**src/rtl/urv_dm_wb_bridge_pkg.sv**
```systemverilog
// Shared types and constants for the uRV data-memory to Wishbone bridge:
// FSM state encodings, the load value returned on a bus error, and the latched request.
package urv_dm_wb_bridge_pkg;

   localparam int unsigned ADDR_W = 32;
   localparam int unsigned DATA_W = 32;
   localparam int unsigned SEL_W  = 4;

   typedef enum logic [1:0] {
      ST_IDLE = 2'd0,
      ST_BUS  = 2'd1,
      ST_DONE = 2'd2
   } state_t;

   localparam logic [DATA_W-1:0] ERR_LOAD_DATA = 32'h0000_0000;

   typedef struct packed {
      logic [ADDR_W-1:0] adr;
      logic [DATA_W-1:0] dat;
      logic [SEL_W-1:0]  sel;
      logic              we;
   } req_t;

endpackage

```
**src/rtl/urv_dm_wb_bridge_if.sv**
```systemverilog
// Wishbone classic bus bundle between the bridge (master) and a slave.
interface urv_dm_wb_bridge_if;
   import urv_dm_wb_bridge_pkg::*;

   logic [ADDR_W-1:0] adr;
   logic [DATA_W-1:0] dat_w;
   logic [DATA_W-1:0] dat_r;
   logic [SEL_W-1:0]  sel;
   logic              we;
   logic              cyc;
   logic              stb;
   logic              ack;
   logic              err;

   modport master (output adr, dat_w, sel, we, cyc, stb,
                   input  dat_r, ack, err);
   modport slave  (input  adr, dat_w, sel, we, cyc, stb,
                   output dat_r, ack, err);
endinterface

```
**src/rtl/urv_dm_wb_timeout.sv**
```systemverilog
// Bus-cycle watchdog for the bridge; only instantiated when URV_DM_WB_TIMEOUT_EN is defined.
module urv_dm_wb_timeout #(
   parameter int unsigned g_timeout_cycles = 255
) (
   input  logic clk_i,
   input  logic rst_i,
   input  logic start,
   input  logic busy,
   output logic expired_c
);
   localparam int unsigned CNT_W = $clog2(g_timeout_cycles + 1);

   logic [CNT_W-1:0] cnt;

   always_ff @(posedge clk_i) begin
      if (rst_i || start)
         cnt <= '0;
      else if (busy)
         cnt <= cnt + CNT_W'(1);
   end

   // Fires during the g_timeout_cycles-th BUS cycle so the bus drops right after it.
   assign expired_c = busy && (cnt == CNT_W'(g_timeout_cycles - 1));

endmodule

```
**src/rtl/urv_dm_wb_bridge.sv**
```systemverilog
// uRV data-memory port to Wishbone classic master bridge (IDLE -> BUS -> DONE).
// Optional bus watchdog enabled by defining URV_DM_WB_TIMEOUT_EN.
module urv_dm_wb_bridge
   import urv_dm_wb_bridge_pkg::*;
#(
   parameter int unsigned g_timeout_cycles = 255
) (
   input  logic                clk_i,
   input  logic                rst_i,
   input  logic [ADDR_W-1:0]   dm_addr_i,
   input  logic [DATA_W-1:0]   dm_data_s_i,
   input  logic [SEL_W-1:0]    dm_data_select_i,
   input  logic                dm_store_i,
   input  logic                dm_load_i,
   output logic                dm_ready_o,
   output logic [DATA_W-1:0]   dm_data_l_o,
   output logic                dm_load_done_o,
   output logic                dm_store_done_o,
   output logic                bus_err_o,
   urv_dm_wb_bridge_if.master  wb
);

   if (g_timeout_cycles == 0) begin : g_param_check
      $error("urv_dm_wb_bridge: g_timeout_cycles must be non-zero");
   end

   state_t state;
   req_t   req;
   logic   bus_active;
   logic   accept_c;
   logic   in_bus_c;
   logic   timeout_c;
   logic   err_c;

   assign accept_c = (state == ST_IDLE) && (dm_load_i || dm_store_i);
   assign in_bus_c = (state == ST_BUS);
   assign err_c    = wb.err || timeout_c;

`ifdef URV_DM_WB_TIMEOUT_EN
   urv_dm_wb_timeout #(
      .g_timeout_cycles (g_timeout_cycles)
   ) u_timeout (
      .clk_i     (clk_i),
      .rst_i     (rst_i),
      .start     (accept_c),
      .busy      (in_bus_c),
      .expired_c (timeout_c)
   );
`else
   assign timeout_c = 1'b0;
`endif

   assign wb.adr   = req.adr;
   assign wb.dat_w = req.dat;
   assign wb.sel   = req.sel;
   assign wb.we    = req.we;
   assign wb.cyc   = bus_active;
   assign wb.stb   = bus_active;

   always_ff @(posedge clk_i) begin
      if (rst_i) begin
         state           <= ST_IDLE;
         req             <= '0;
         bus_active      <= 1'b0;
         dm_ready_o      <= 1'b1;
         dm_load_done_o  <= 1'b0;
         dm_store_done_o <= 1'b0;
         dm_data_l_o     <= '0;
         bus_err_o       <= 1'b0;
      end else begin
         dm_load_done_o  <= 1'b0;
         dm_store_done_o <= 1'b0;
         case (state)
            ST_IDLE: begin
               // Load has priority; a simultaneous store is dropped.
               if (accept_c) begin
                  req.adr    <= dm_addr_i;
                  req.dat    <= dm_data_s_i;
                  req.sel    <= dm_data_select_i;
                  req.we     <= !dm_load_i;
                  bus_active <= 1'b1;
                  dm_ready_o <= 1'b0;
                  state      <= ST_BUS;
               end
            end
            ST_BUS: begin
               if (wb.ack || err_c) begin
                  bus_active <= 1'b0;
                  state      <= ST_DONE;
                  if (req.we) begin
                     dm_store_done_o <= 1'b1;
                  end else begin
                     dm_load_done_o <= 1'b1;
                     dm_data_l_o    <= err_c ? ERR_LOAD_DATA : wb.dat_r;
                  end
                  if (err_c)
                     bus_err_o <= 1'b1;
               end
            end
            ST_DONE: begin
               dm_ready_o <= 1'b1;
               state      <= ST_IDLE;
            end
            default: begin
               bus_active <= 1'b0;
               dm_ready_o <= 1'b1;
               state      <= ST_IDLE;
            end
         endcase
      end
   end

endmodule

```
**src/flat_wrapper.sv**
```systemverilog
// flat-port wrapper written by rule: the top's interface ports become plain ports
module urv_dm_wb_bridge_flat import urv_dm_wb_bridge_pkg::*;
#(
   parameter int unsigned g_timeout_cycles = 255
)
  (clk_i, rst_i, dm_addr_i, dm_data_s_i, dm_data_select_i, dm_store_i, dm_load_i, dm_ready_o, dm_data_l_o, dm_load_done_o, dm_store_done_o, bus_err_o, wb_adr, wb_dat_w, wb_sel, wb_we, wb_cyc, wb_stb, wb_dat_r, wb_ack, wb_err);
  urv_dm_wb_bridge_if wb_i ();
  input  logic clk_i;
  input  logic rst_i;
  input  logic [ADDR_W-1:0] dm_addr_i;
  input  logic [DATA_W-1:0] dm_data_s_i;
  input  logic [SEL_W-1:0] dm_data_select_i;
  input  logic dm_store_i;
  input  logic dm_load_i;
  output logic dm_ready_o;
  output logic [DATA_W-1:0] dm_data_l_o;
  output logic dm_load_done_o;
  output logic dm_store_done_o;
  output logic bus_err_o;
  output wire logic [$bits(wb_i.adr)-1:0] wb_adr;
  output wire logic [$bits(wb_i.dat_w)-1:0] wb_dat_w;
  output wire logic [$bits(wb_i.sel)-1:0] wb_sel;
  output wire logic [$bits(wb_i.we)-1:0] wb_we;
  output wire logic [$bits(wb_i.cyc)-1:0] wb_cyc;
  output wire logic [$bits(wb_i.stb)-1:0] wb_stb;
  input wire logic [$bits(wb_i.dat_r)-1:0] wb_dat_r;
  input wire logic [$bits(wb_i.ack)-1:0] wb_ack;
  input wire logic [$bits(wb_i.err)-1:0] wb_err;
  assign wb_adr = wb_i.adr;
  assign wb_dat_w = wb_i.dat_w;
  assign wb_sel = wb_i.sel;
  assign wb_we = wb_i.we;
  assign wb_cyc = wb_i.cyc;
  assign wb_stb = wb_i.stb;
  assign wb_i.dat_r = wb_dat_r;
  assign wb_i.ack = wb_ack;
  assign wb_i.err = wb_err;
  urv_dm_wb_bridge #(.g_timeout_cycles(g_timeout_cycles)) u_core (.clk_i(clk_i), .rst_i(rst_i), .dm_addr_i(dm_addr_i), .dm_data_s_i(dm_data_s_i), .dm_data_select_i(dm_data_select_i), .dm_store_i(dm_store_i), .dm_load_i(dm_load_i), .dm_ready_o(dm_ready_o), .dm_data_l_o(dm_data_l_o), .dm_load_done_o(dm_load_done_o), .dm_store_done_o(dm_store_done_o), .bus_err_o(bus_err_o), .wb(wb_i));
endmodule
```
**config.mk**
```make
export PLATFORM = asap7
export DESIGN_NAME = urv_dm_wb_bridge_flat
export DESIGN_NICKNAME = d
export VERILOG_FILES = /design/src/rtl/urv_dm_wb_bridge_pkg.sv /design/src/rtl/urv_dm_wb_bridge_if.sv /design/src/rtl/urv_dm_wb_timeout.sv /design/src/rtl/urv_dm_wb_bridge.sv /design/src/flat_wrapper.sv
export SDC_FILE = /design/constraint.sdc
export NUM_CORES = 1
export LEC_CHECK = 0
export BUFFER_PORTS_ARGS = -buffer_cell BUFx2_ASAP7_75t_R
export CORE_MARGIN = 1.5
export CORE_UTILIZATION = 25
export CORNER = TC
export DETAILED_ROUTE_END_ITERATION = 12
export PLACE_DENSITY_LB_ADDON = 0.15
export SLEW_MARGIN = 40
export SYNTH_ARGS = -nofsm -noshare
export SYNTH_HDL_FRONTEND = slang
export SYNTH_SLANG_ARGS = --single-unit
```
**constraint.sdc**
```tcl
# times in ps, capacitances in fF
create_clock -name clk_i -period 330 [get_ports clk_i]
set_clock_uncertainty 15 [all_clocks]
set_input_delay 33 -clock clk_i [delete_from_list [all_inputs] [get_ports clk_i]]
set_output_delay 33 -clock clk_i [all_outputs]
set_load 5 [all_outputs]
```
Yosys cells after proc, flatten, opt, wreduce, memory -nomap -nowiden. Cells that the tools add are included.

Equality and inequality tests: 4. Mux-type cells: 11. Bitwise operators: 4. Reductions and logical operators: 12.

Operators with widths (count): two-way mux 32 bit (1); AND reduction 3 bit (3); AND reduction 2 bit (3); two-way mux 1 bit (5); two-way mux 2 bit (2); inverter 1 bit (4); case mux 2 bit (2 select lines) (1); case mux 1 bit (3 select lines) (1); OR reduction 3 bit (1); equality test 2 x 1 -> 1 bit, second input constant (1); equality test 2 bit, second input constant (1); zero test 2 bit (1); logical OR 1 bit (2); inequality test 2 x 1 -> 1 bit, second input constant (1); inequality test 2 bit, second input constant (1); case mux 1 bit (2 select lines) (1); logical AND 1 bit (1); zero test 1 bit (1).

Register bits: 108.

Depth between registers and ports, before layout. Gate-level depths: netlist of run 1.

Depth after elaboration: 4. Gate-level depth with buffers: 7. Depth with buffers taken out: 4.

Least setup slack after synthesis of run 1. Ideal clock, no wire load.

Path kind: reg2reg. Start point: reg u_core.state[1]. End point: reg, netlist name u_core.wb.adr[10]. Setup time: 20.1 ps. Arrival: 225.8 ps. Required time: 294.9 ps. Path slack: 69.1 ps. Cell stages (with the launch flop): 8. Cell sequence: DFFHQNx1 INVx1 OR3x1 BUFx3 BUFx4f BUFx4f NAND2x1 OA211x2.

Longest elaborated chain between the ends: 3.

RTL lines: from (decl) (line urv_dm_wb_bridge.sv:27) `state_t state;`; from (signal assigned) (line urv_dm_wb_bridge.sv:62) `state <= ST_IDLE;`; from (signal assigned) (line urv_dm_wb_bridge.sv:83) `state <= ST_BUS;`; from (signal assigned) (line urv_dm_wb_bridge.sv:89) `state <= ST_DONE;`; zero test 2 bit * (line urv_dm_wb_bridge.sv:35, urv_dm_wb_bridge.sv:73); logical AND 1 bit (line urv_dm_wb_bridge.sv:35) `assign accept_c = (state == ST_IDLE) && (dm_load_i || dm_store_i);`; AND reduction 2 bit (no source line) *.

Every way passes the cells marked *; elsewhere a longest branch is shown, timed or not. A chain may end at the register's enable or synchronous reset.

Final worst setup path of run 1.
Start point: reg u_core.state[1]. End point: reg u_core.dm_data_l_o[30].

Longest elaborated chain between the ends: 2.

RTL lines: equality test 2 x 1 -> 1 bit; AND reduction 3 bit (no source line); to (signal assigned) (line urv_dm_wb_bridge.sv:94) `dm_data_l_o <= err_c ? ERR_LOAD_DATA : wb.dat_r;`; to (decl) (line urv_dm_wb_bridge.sv:16) `output logic [DATA_W-1:0] dm_data_l_o,`.

Every way passes these cells.

==> results of run 1 <==
tightest hold or removal path: stages:
cell and delay [ps]:
BUFx2 15, BUFx2 17, BUFx2 17, INVx1 6, OR4x1 14, NAND2x1 7
sequential cells by signal, summed over array words and instances (netlist names):
register                cells
u_core.dm_load_done_o       1
u_core.wb.dat_w            32
u_core.dm_store_done_o      1
u_core.dm_data_l_o         32
u_core.state                2
u_core.wb.adr              32
u_core.dm_ready_o           1
u_core.wb.we                1
u_core.bus_err_o            1
u_core.wb.sel               4
u_core.wb.cyc               1
through the flow:
step / instance area (sq um) / worst slack (ps) / power, mW / cells / util
3_5_place_dp: 82.4 / 41.1 / 0.720 / 840 / 0.319
6_report: 100 / 16.0 / 0.975 / 1068 / 0.388
4_1_cts: 97.3 / 17.8 / 0.978 / 1028 / 0.377
5_1_grt: 100 / 4.49 / 1.01 / 1068 / 0.388
2_1_floorplan: 65.9 / 69.1 / 0.651 / 542 / -
3_3_place_gp: 82.4 / 45.8 / 0.719 / 840 / 0.319
placed cells by master, fill, tap and decap left out:
master | Yosys | final
DFFHQNx1 | 108 | 108
AOI211x1 | 1 | 1
AND2x2 | 1 | 1
OR2x2 | 2 | 2
OA21x2 | 2 | 2
OR4x1 | 30 | 30
NOR2x1 | 5 | 5
BUFx2 | 32 | 425
OR3x1 | 31 | 31
INVx3 | 0 | 2
AOI21x1 | 1 | 1
INVx5 | 0 | 1
BUFx4 | 0 | 9
BUFx3 | 2 | 4
NAND2x1 | 99 | 99
AND4x1 | 1 | 1
BUFx6f | 4 | 5
AO21x1 | 4 | 4
CKINVDCx5p33 | 0 | 2
NOR2x2 | 1 | 1
INVx2 | 1 | 2
AND3x1 | 4 | 4
OA211x2 | 69 | 69
BUFx24 | 0 | 1
OR4x2 | 1 | 1
INVx1 | 140 | 139
per-layer routing:
| metal | share of wire | wire length [um] | track usage | up-vias |
|---|---|---|---|---|
| M1 | - | - | - | 2499 |
| M2 | 0.40 | 748 | 0.127 | 3057 |
| M3 | 0.43 | 796 | 0.111 | 344 |
| M4 | 0.11 | 197 | 0.0332 | 113 |
| M5 | 0.055 | 102 | 0.0207 | 2 |
| M6 | 0.0022 | 4 | 0 | 0 |
| M7 | 0 | 0 | 0 | - |
kinds of logic after synthesis:
logic type / Yosys count
flops: 108
buf+inv: 182
simple gates: 175
compound gates: 77
cell type report:
type                    count  share of cell area
clock buffers              11              0.0143
clock inverters             5             0.00888
inverters                 141              0.0619
multi-input cells         252               0.247
flip-flops and latches    108               0.314
well taps                 118              0.0343
repair buffers            433               0.319
repair_timing:
action,in CTS,in global routing
hold buffers,172,40
hold endpoints to repair,107,23
endpoints found under the setup margin,0,0
final timing paths:
path / cells after the start / slack (ps) / from / to
setup / recovery: 6 / 16 / u_core.state[1]$_SDFFE_PP0P_ / u_core.dm_data_l_o[30]$_SDFFE_PP0P_
setup reg to reg: 6 / 16 / u_core.state[1]$_SDFFE_PP0P_ / u_core.dm_data_l_o[30]$_SDFFE_PP0P_
hold reg to reg: 1 / 43 / u_core.wb.cyc$_SDFFE_PP0P_ / u_core.wb.cyc$_SDFFE_PP0P_
hold / removal: 6 / 6 / wb_dat_r[6] / u_core.dm_data_l_o[6]$_SDFFE_PP0P_
power by group through the flow:
stage	Combinational, mW	Clock (mW)	Sequential [mW]
4_1_cts	0.282	0.240	0.456
2_1_floorplan	0.182	0	0.470
3_3_place_gp	0.246	0	0.472
3_5_place_dp	0.248	0	0.472
5_1_grt	0.302	0.250	0.458
6_report	0.287	0.233	0.455
==> results.py, run 1 <==
metrics = {
    "outcome": {
        "outcome": "complete, no violations",
    },
    "setup_path": {
        "cp.required_ps": 373,
        "crit_buf_inv": 3,
        "start_kind": "flip-flop",
        "path_delay_family": "simple AND/OR/NAND/NOR gates",
        "cp_max_fo": 32,
        "critPathSlowestCell": "OR4x2",
        "path_common_cell": "BUFx2",
        "crit_type": "flip-flop to flip-flop",
        "setup.worst_path.end_class": "flip-flop",
        "max_stage_delay_ps": 91,
        "cp.arrival_ps": 357,
        "crit_chain": "INVx1 -> OR4x2 -> OR4x1 -> BUFx2 -> NAND2x1 -> BUFx2",
    },
    "power": {
        "seq_power_share": 0.467,
        "swShare": 0.328,
        "p_sw_mw": 0.320,
        "p_per_area_nw_per_um2": 9730,
        "ir_drop_uv": 3970,
        "clkPwrFrac": 0.238,
        "power_leakage_nw": 85.9,
        "p_int_mw": 0.655,
        "comb_power_share": 0.294,
    },
    "synthesis": {
        "ys_seq_area_frac": 0.478,
        "synthTopCellsByCount": "INVx1 (140), DFFHQNx1 (108), NAND2x1 (99)",
        "ys_types": 22,
        "synth_xor_area_frac": 0,
        "ys_ff_latch": 108,
        "synth_fa_ha_area_frac": 0,
        "synth_compound_area_frac": 0.135,
        "synthFlopType": "DFFHQNx1",
        "syn_inst": 542,
        "synth.area.top_cells": "DFFHQNx1 (48%), NAND2x1 (13%), OA211x2 (12%), INVx1 (9.3%), OR4x1 (4.6%)",
        "synth_top_area_cell": "DFFHQNx1",
        "synth_top_cell_area_share": 0.478,
        "synth_area_sq_um": 65.9,
        "yosys_warnings": 1,
        "syn_area_per_cell_sq_um": 0.122,
        "syn-num-nets": 648,
        "synth_comb_area_leader": "simple AND/OR/NAND/NOR gates",
        "synthArstFlopShare": 0,
        "yosysMostFrequentCell": "INVx1",
        "synthSimpleGateAreaFrac": 0.241,
    },
    "sta": {
        "setup_viol": 0,
        "worst_pin_slew_ps": 118,
        "hold_violations": 0,
        "fin_crit_sh": 0.952,
        "max_freq_mhz": 3180,
        "slew_violations": 0,
        "finalCriticalPeriod_ps": 314,
        "grt_setup_unrepaired": "false",
        "slew-limit-headroom": 0.631,
        "whs_ps": 6.30,
        "tns_ps": 0,
    },
    "drt": {
        "wl_um": 1850,
        "wl_per_cell_um": 1.73,
        "vias": 6015,
        "drt_iter0_drc": 117,
        "antenna_left": 0,
        "drt_pre_antenna_iters": 4,
        "detail_route.vias_per_cell": 5.63,
        "drc_errors": 0,
    },
    "clock_network": {
        "htreeDepth": 3,
        "clock-sinks": 108,
        "cts-root-buf": "BUFx4",
        "cts_tree": "built",
        "postCtsSetupBuffers": 0,
        "insertion_delay_ps": 67,
        "clockBufferDepth": 2,
        "ctsResizeCount": 0,
        "cts.clk_slew.worst_paths_ps": 33,
        "cts_inserted_buffers": 9,
    },
    "floorplanning": {
        "top_level_ports": 213,
        "core_area_sq_um": 258,
        "die-height_um": 19.2,
        "start_util": 0.255,
        "row_count": 59,
        "die_area_sq_um": 370,
        "die_x_um": 19.2,
    },
    "grt": {
        "grt_pass1_wl_um": 2860,
        "grt_max_degree": 72,
        "grt.total_usage": 0.0592,
        "gr-total-overflow": 0,
        "grt_pass1_vias": 5909,
    },
    "hold_path": {
        "hold_class": "input port to flip-flop",
    },
    "layout": {
        "drive_gt1_frac": 0.555,
        "antennaDiodeCount": 0,
        "multi_input_area_sq_um": 24.7,
        "seq_area_sq_um": 31.5,
        "nFillCells": 1324,
        "fin_nets": 1051,
        "synthToLayoutAreaGrowth_pct": 52.1,
    },
    "placement": {
        "gp_congestion": 0.526,
        "dpl.hpwl_um": 1310,
        "port-buffer-count": 212,
    },
    "run": {
        "maxCapViolCount": 0,
    },
}
Power figures use the tool's default switching activity.
==> inputs of run 2 (changes only) <==
--- a/config.mk
+++ b/config.mk
@@ -10,7 +10,7 @@
 export CORE_UTILIZATION = 25
 export CORNER = TC
 export DETAILED_ROUTE_END_ITERATION = 12
-export PLACE_DENSITY_LB_ADDON = 0.15
+export PLACE_DENSITY = 0.59
 export SLEW_MARGIN = 40
 export SYNTH_ARGS = -nofsm -noshare
 export SYNTH_HDL_FRONTEND = slang
==> run 2 against run 1 <==
  * Sequential power is essentially flat
  * Highest routed layer is now M5
  * Non-clock buffer count is 7 lower
  * Largest cell class is now sequential cells
  * Largest power group unchanged
  * Cell area shrank 1.0%
==> results.py, run 2 (same netlist as run 1, synthesis figures left out) <==
metrics = {
    "sta": {
        "finalCriticalPeriod_ps": 287,
        "slew-limit-headroom": 0.635,
        "slew_violations": 0,
        "tns_ps": 0,
        "worst_pin_slew_ps": 117,
        "hold_violations": 0,
        "grt_setup_unrepaired": "false",
        "fin_crit_sh": 0.870,
        "max_freq_mhz": 3480,
        "setup_viol": 0,
    },
    "drt": {
        "detail_route.vias_per_cell": 5.64,
        "drt_iter0_drc": 135,
        "wl_um": 1880,
        "antenna_left": 0,
        "drt_pre_antenna_iters": 2,
        "vias": 5987,
        "wl_per_cell_um": 1.77,
        "drc_errors": 0,
    },
    "clock_network": {
        "htreeDepth": 3,
        "cts.clk_slew.worst_paths_ps": 33,
        "cts-root-buf": "BUFx4",
        "clock-sinks": 108,
        "cts_inserted_buffers": 9,
        "clockBufferDepth": 2,
        "insertion_delay_ps": 66,
        "cts_tree": "built",
    },
    "setup_path": {
        "crit_start": "u_core.state[1]$_SDFFE_PP0P_",
        "start_kind": "flip-flop",
        "crit_buf_inv": 2,
        "cp.depth": 5,
        "path_delay_family": "simple AND/OR/NAND/NOR gates",
        "rrSetupSlack_ps": 43,
        "max_stage_delay_ps": 69,
        "setup.worst_path.end_class": "flip-flop",
        "timing.rr.end": "u_core.wb.sel[1]$_SDFFE_PP0P_",
        "crit_chain": "INVx1 -> OR3x1 -> BUFx6f -> NAND2x1 -> OA211x2",
        "crit_type": "flip-flop to flip-flop",
        "cp.arrival_ps": 327,
        "r2r_cells": 5,
        "endpoint": "u_core.wb.sel[1]$_SDFFE_PP0P_",
        "critPathSlowestCell": "DFFHQNx1",
        "cp_max_fo": 56,
        "r2r-start": "u_core.state[1]$_SDFFE_PP0P_",
        "cp.required_ps": 369,
    },
    "run": {
        "maxCapViolCount": 0,
    },
    "power": {
        "comb_power_share": 0.296,
        "seq_power_share": 0.470,
        "ir_drop_uv": 3190,
        "p_total_mw": 0.969,
        "p_sw_mw": 0.308,
        "swShare": 0.318,
        "p_int_mw": 0.661,
        "clkPwrFrac": 0.234,
        "p_per_area_nw_per_um2": 9780,
        "power_leakage_nw": 85.0,
    },
    "placement": {
        "port-buffer-count": 212,
        "dp.cells": 841,
        "gp_congestion": 0.520,
        "dpl.hpwl_um": 1270,
        "placed_area_sq_um": 82.4,
    },
    "floorplanning": {
        "row_count": 59,
        "top_level_ports": 213,
        "core_area_sq_um": 258,
        "die_area_sq_um": 370,
        "start_util": 0.255,
        "die_x_um": 19.2,
        "die-height_um": 19.2,
    },
    "layout": {
        "drive_gt1_frac": 0.551,
        "post-route-cell-area_sq_um": 99.2,
        "synthToLayoutAreaGrowth_pct": 50.6,
        "final_cell_count_no_fill": 1061,
        "antennaDiodeCount": 0,
        "seq_area_sq_um": 31.5,
        "layout_common_cells": "BUFx2 (417), INVx1 (139), DFFHQNx1 (108)",
        "fin_nets": 1044,
        "final_common_cell": "BUFx2",
        "multi_input_area_sq_um": 24.7,
        "nFillCells": 1242,
    },
    "grt": {
        "gr-total-overflow": 0,
        "grt.total_usage": 0.0586,
        "grt_pass1_vias": 5593,
        "grt_pass1_wl_um": 2800,
        "grt_max_degree": 67,
    },
    "outcome": {
        "outcome": "complete, no violations",
    },
    "hold_path": {
        "hold_class": "input port to flip-flop",
    },
}
==> run 2: cell types whose count changed in the layout (fill, tap and decap cells not counted) <==
cell	change
BUFx2	-8
BUFx10	+3
BUFx3	+2
CKINVDCx5p33	-2
BUFx24	-1
BUFx4f	+1
BUFx6f	-1
INVx5	-1
==> run 2: worst min-delay path: cells and delay by family <==
| family | cells | cell delay, ps |
|---|---|---|
| buffers and inverters | 3 | 39 |
| AO/OA/AOI/OAI | 1 | 30 |
==> run 2: cell type report <==
cell class,instances,area share
inverters,141,0.0625
flip-flops and latches,108,0.318
multi-input cells,252,0.249
clock buffers,14,0.0173
clock inverters,2,0.00147
repair buffers,426,0.317
well taps,118,0.0347
==> run 2: metal layers <==
layer	wire [um]	up-vias	GRT usage
M6	0	0	0
M5	87	0	0.0178
M1	-	2485	-
M2	743	3018	0.134
M7	0	-	0
M3	789	389	0.103
M4	262	95	0.0347
==> run 2: through the flow <==
| stage | hold WS [ps] | setup WS [ps] | util |
|---|---|---|---|
| floorplan | 28.5 | 69.1 | - |
| finish | 3.48 | 42.8 | 0.384 |
| global route | 2.10 | 27.3 | 0.384 |
| global placement | 43.4 | 51.8 | 0.319 |
| detailed placement | 44.0 | 48.3 | 0.319 |
| CTS | -23.1 | 48.9 | 0.375 |
==> run 2: worst min-delay path by stage <==
stage	endpoint	cells after the start	startpoint	slack, ps
finish	u_core.wb.we$_SDFFE_PP0P_	4	dm_load_i	3
global route	u_core.wb.we$_SDFFE_PP0P_	4	dm_load_i	2
CTS	u_core.wb.dat_w[8]$_SDFFE_PP0P_	2	dm_data_s_i[8]	-23
detailed placement	u_core.wb.cyc$_SDFFE_PP0P_	1	u_core.wb.cyc$_SDFFE_PP0P_	44
global placement	u_core.wb.cyc$_SDFFE_PP0P_	1	u_core.wb.cyc$_SDFFE_PP0P_	43
floorplan	u_core.state[1]$_SDFFE_PP0P_	2	rst_i	29
==> run 2: timing repair <==
item | CTS | global route
hold buffers | 172 | 32
setup buffers | 0 | 0
endpoints found under the hold margin | 106 | 19
resized for setup | 0 | 0
==> run 2: power groups by stage <==
stage | sequential, mW | clock [mW] | combinational, mW
detailed placement | 0.472 | 0 | 0.247
global placement | 0.472 | 0 | 0.247
floorplan | 0.470 | 0 | 0.182
CTS | 0.456 | 0.233 | 0.282
finish | 0.455 | 0.227 | 0.287
global route | 0.457 | 0.243 | 0.302
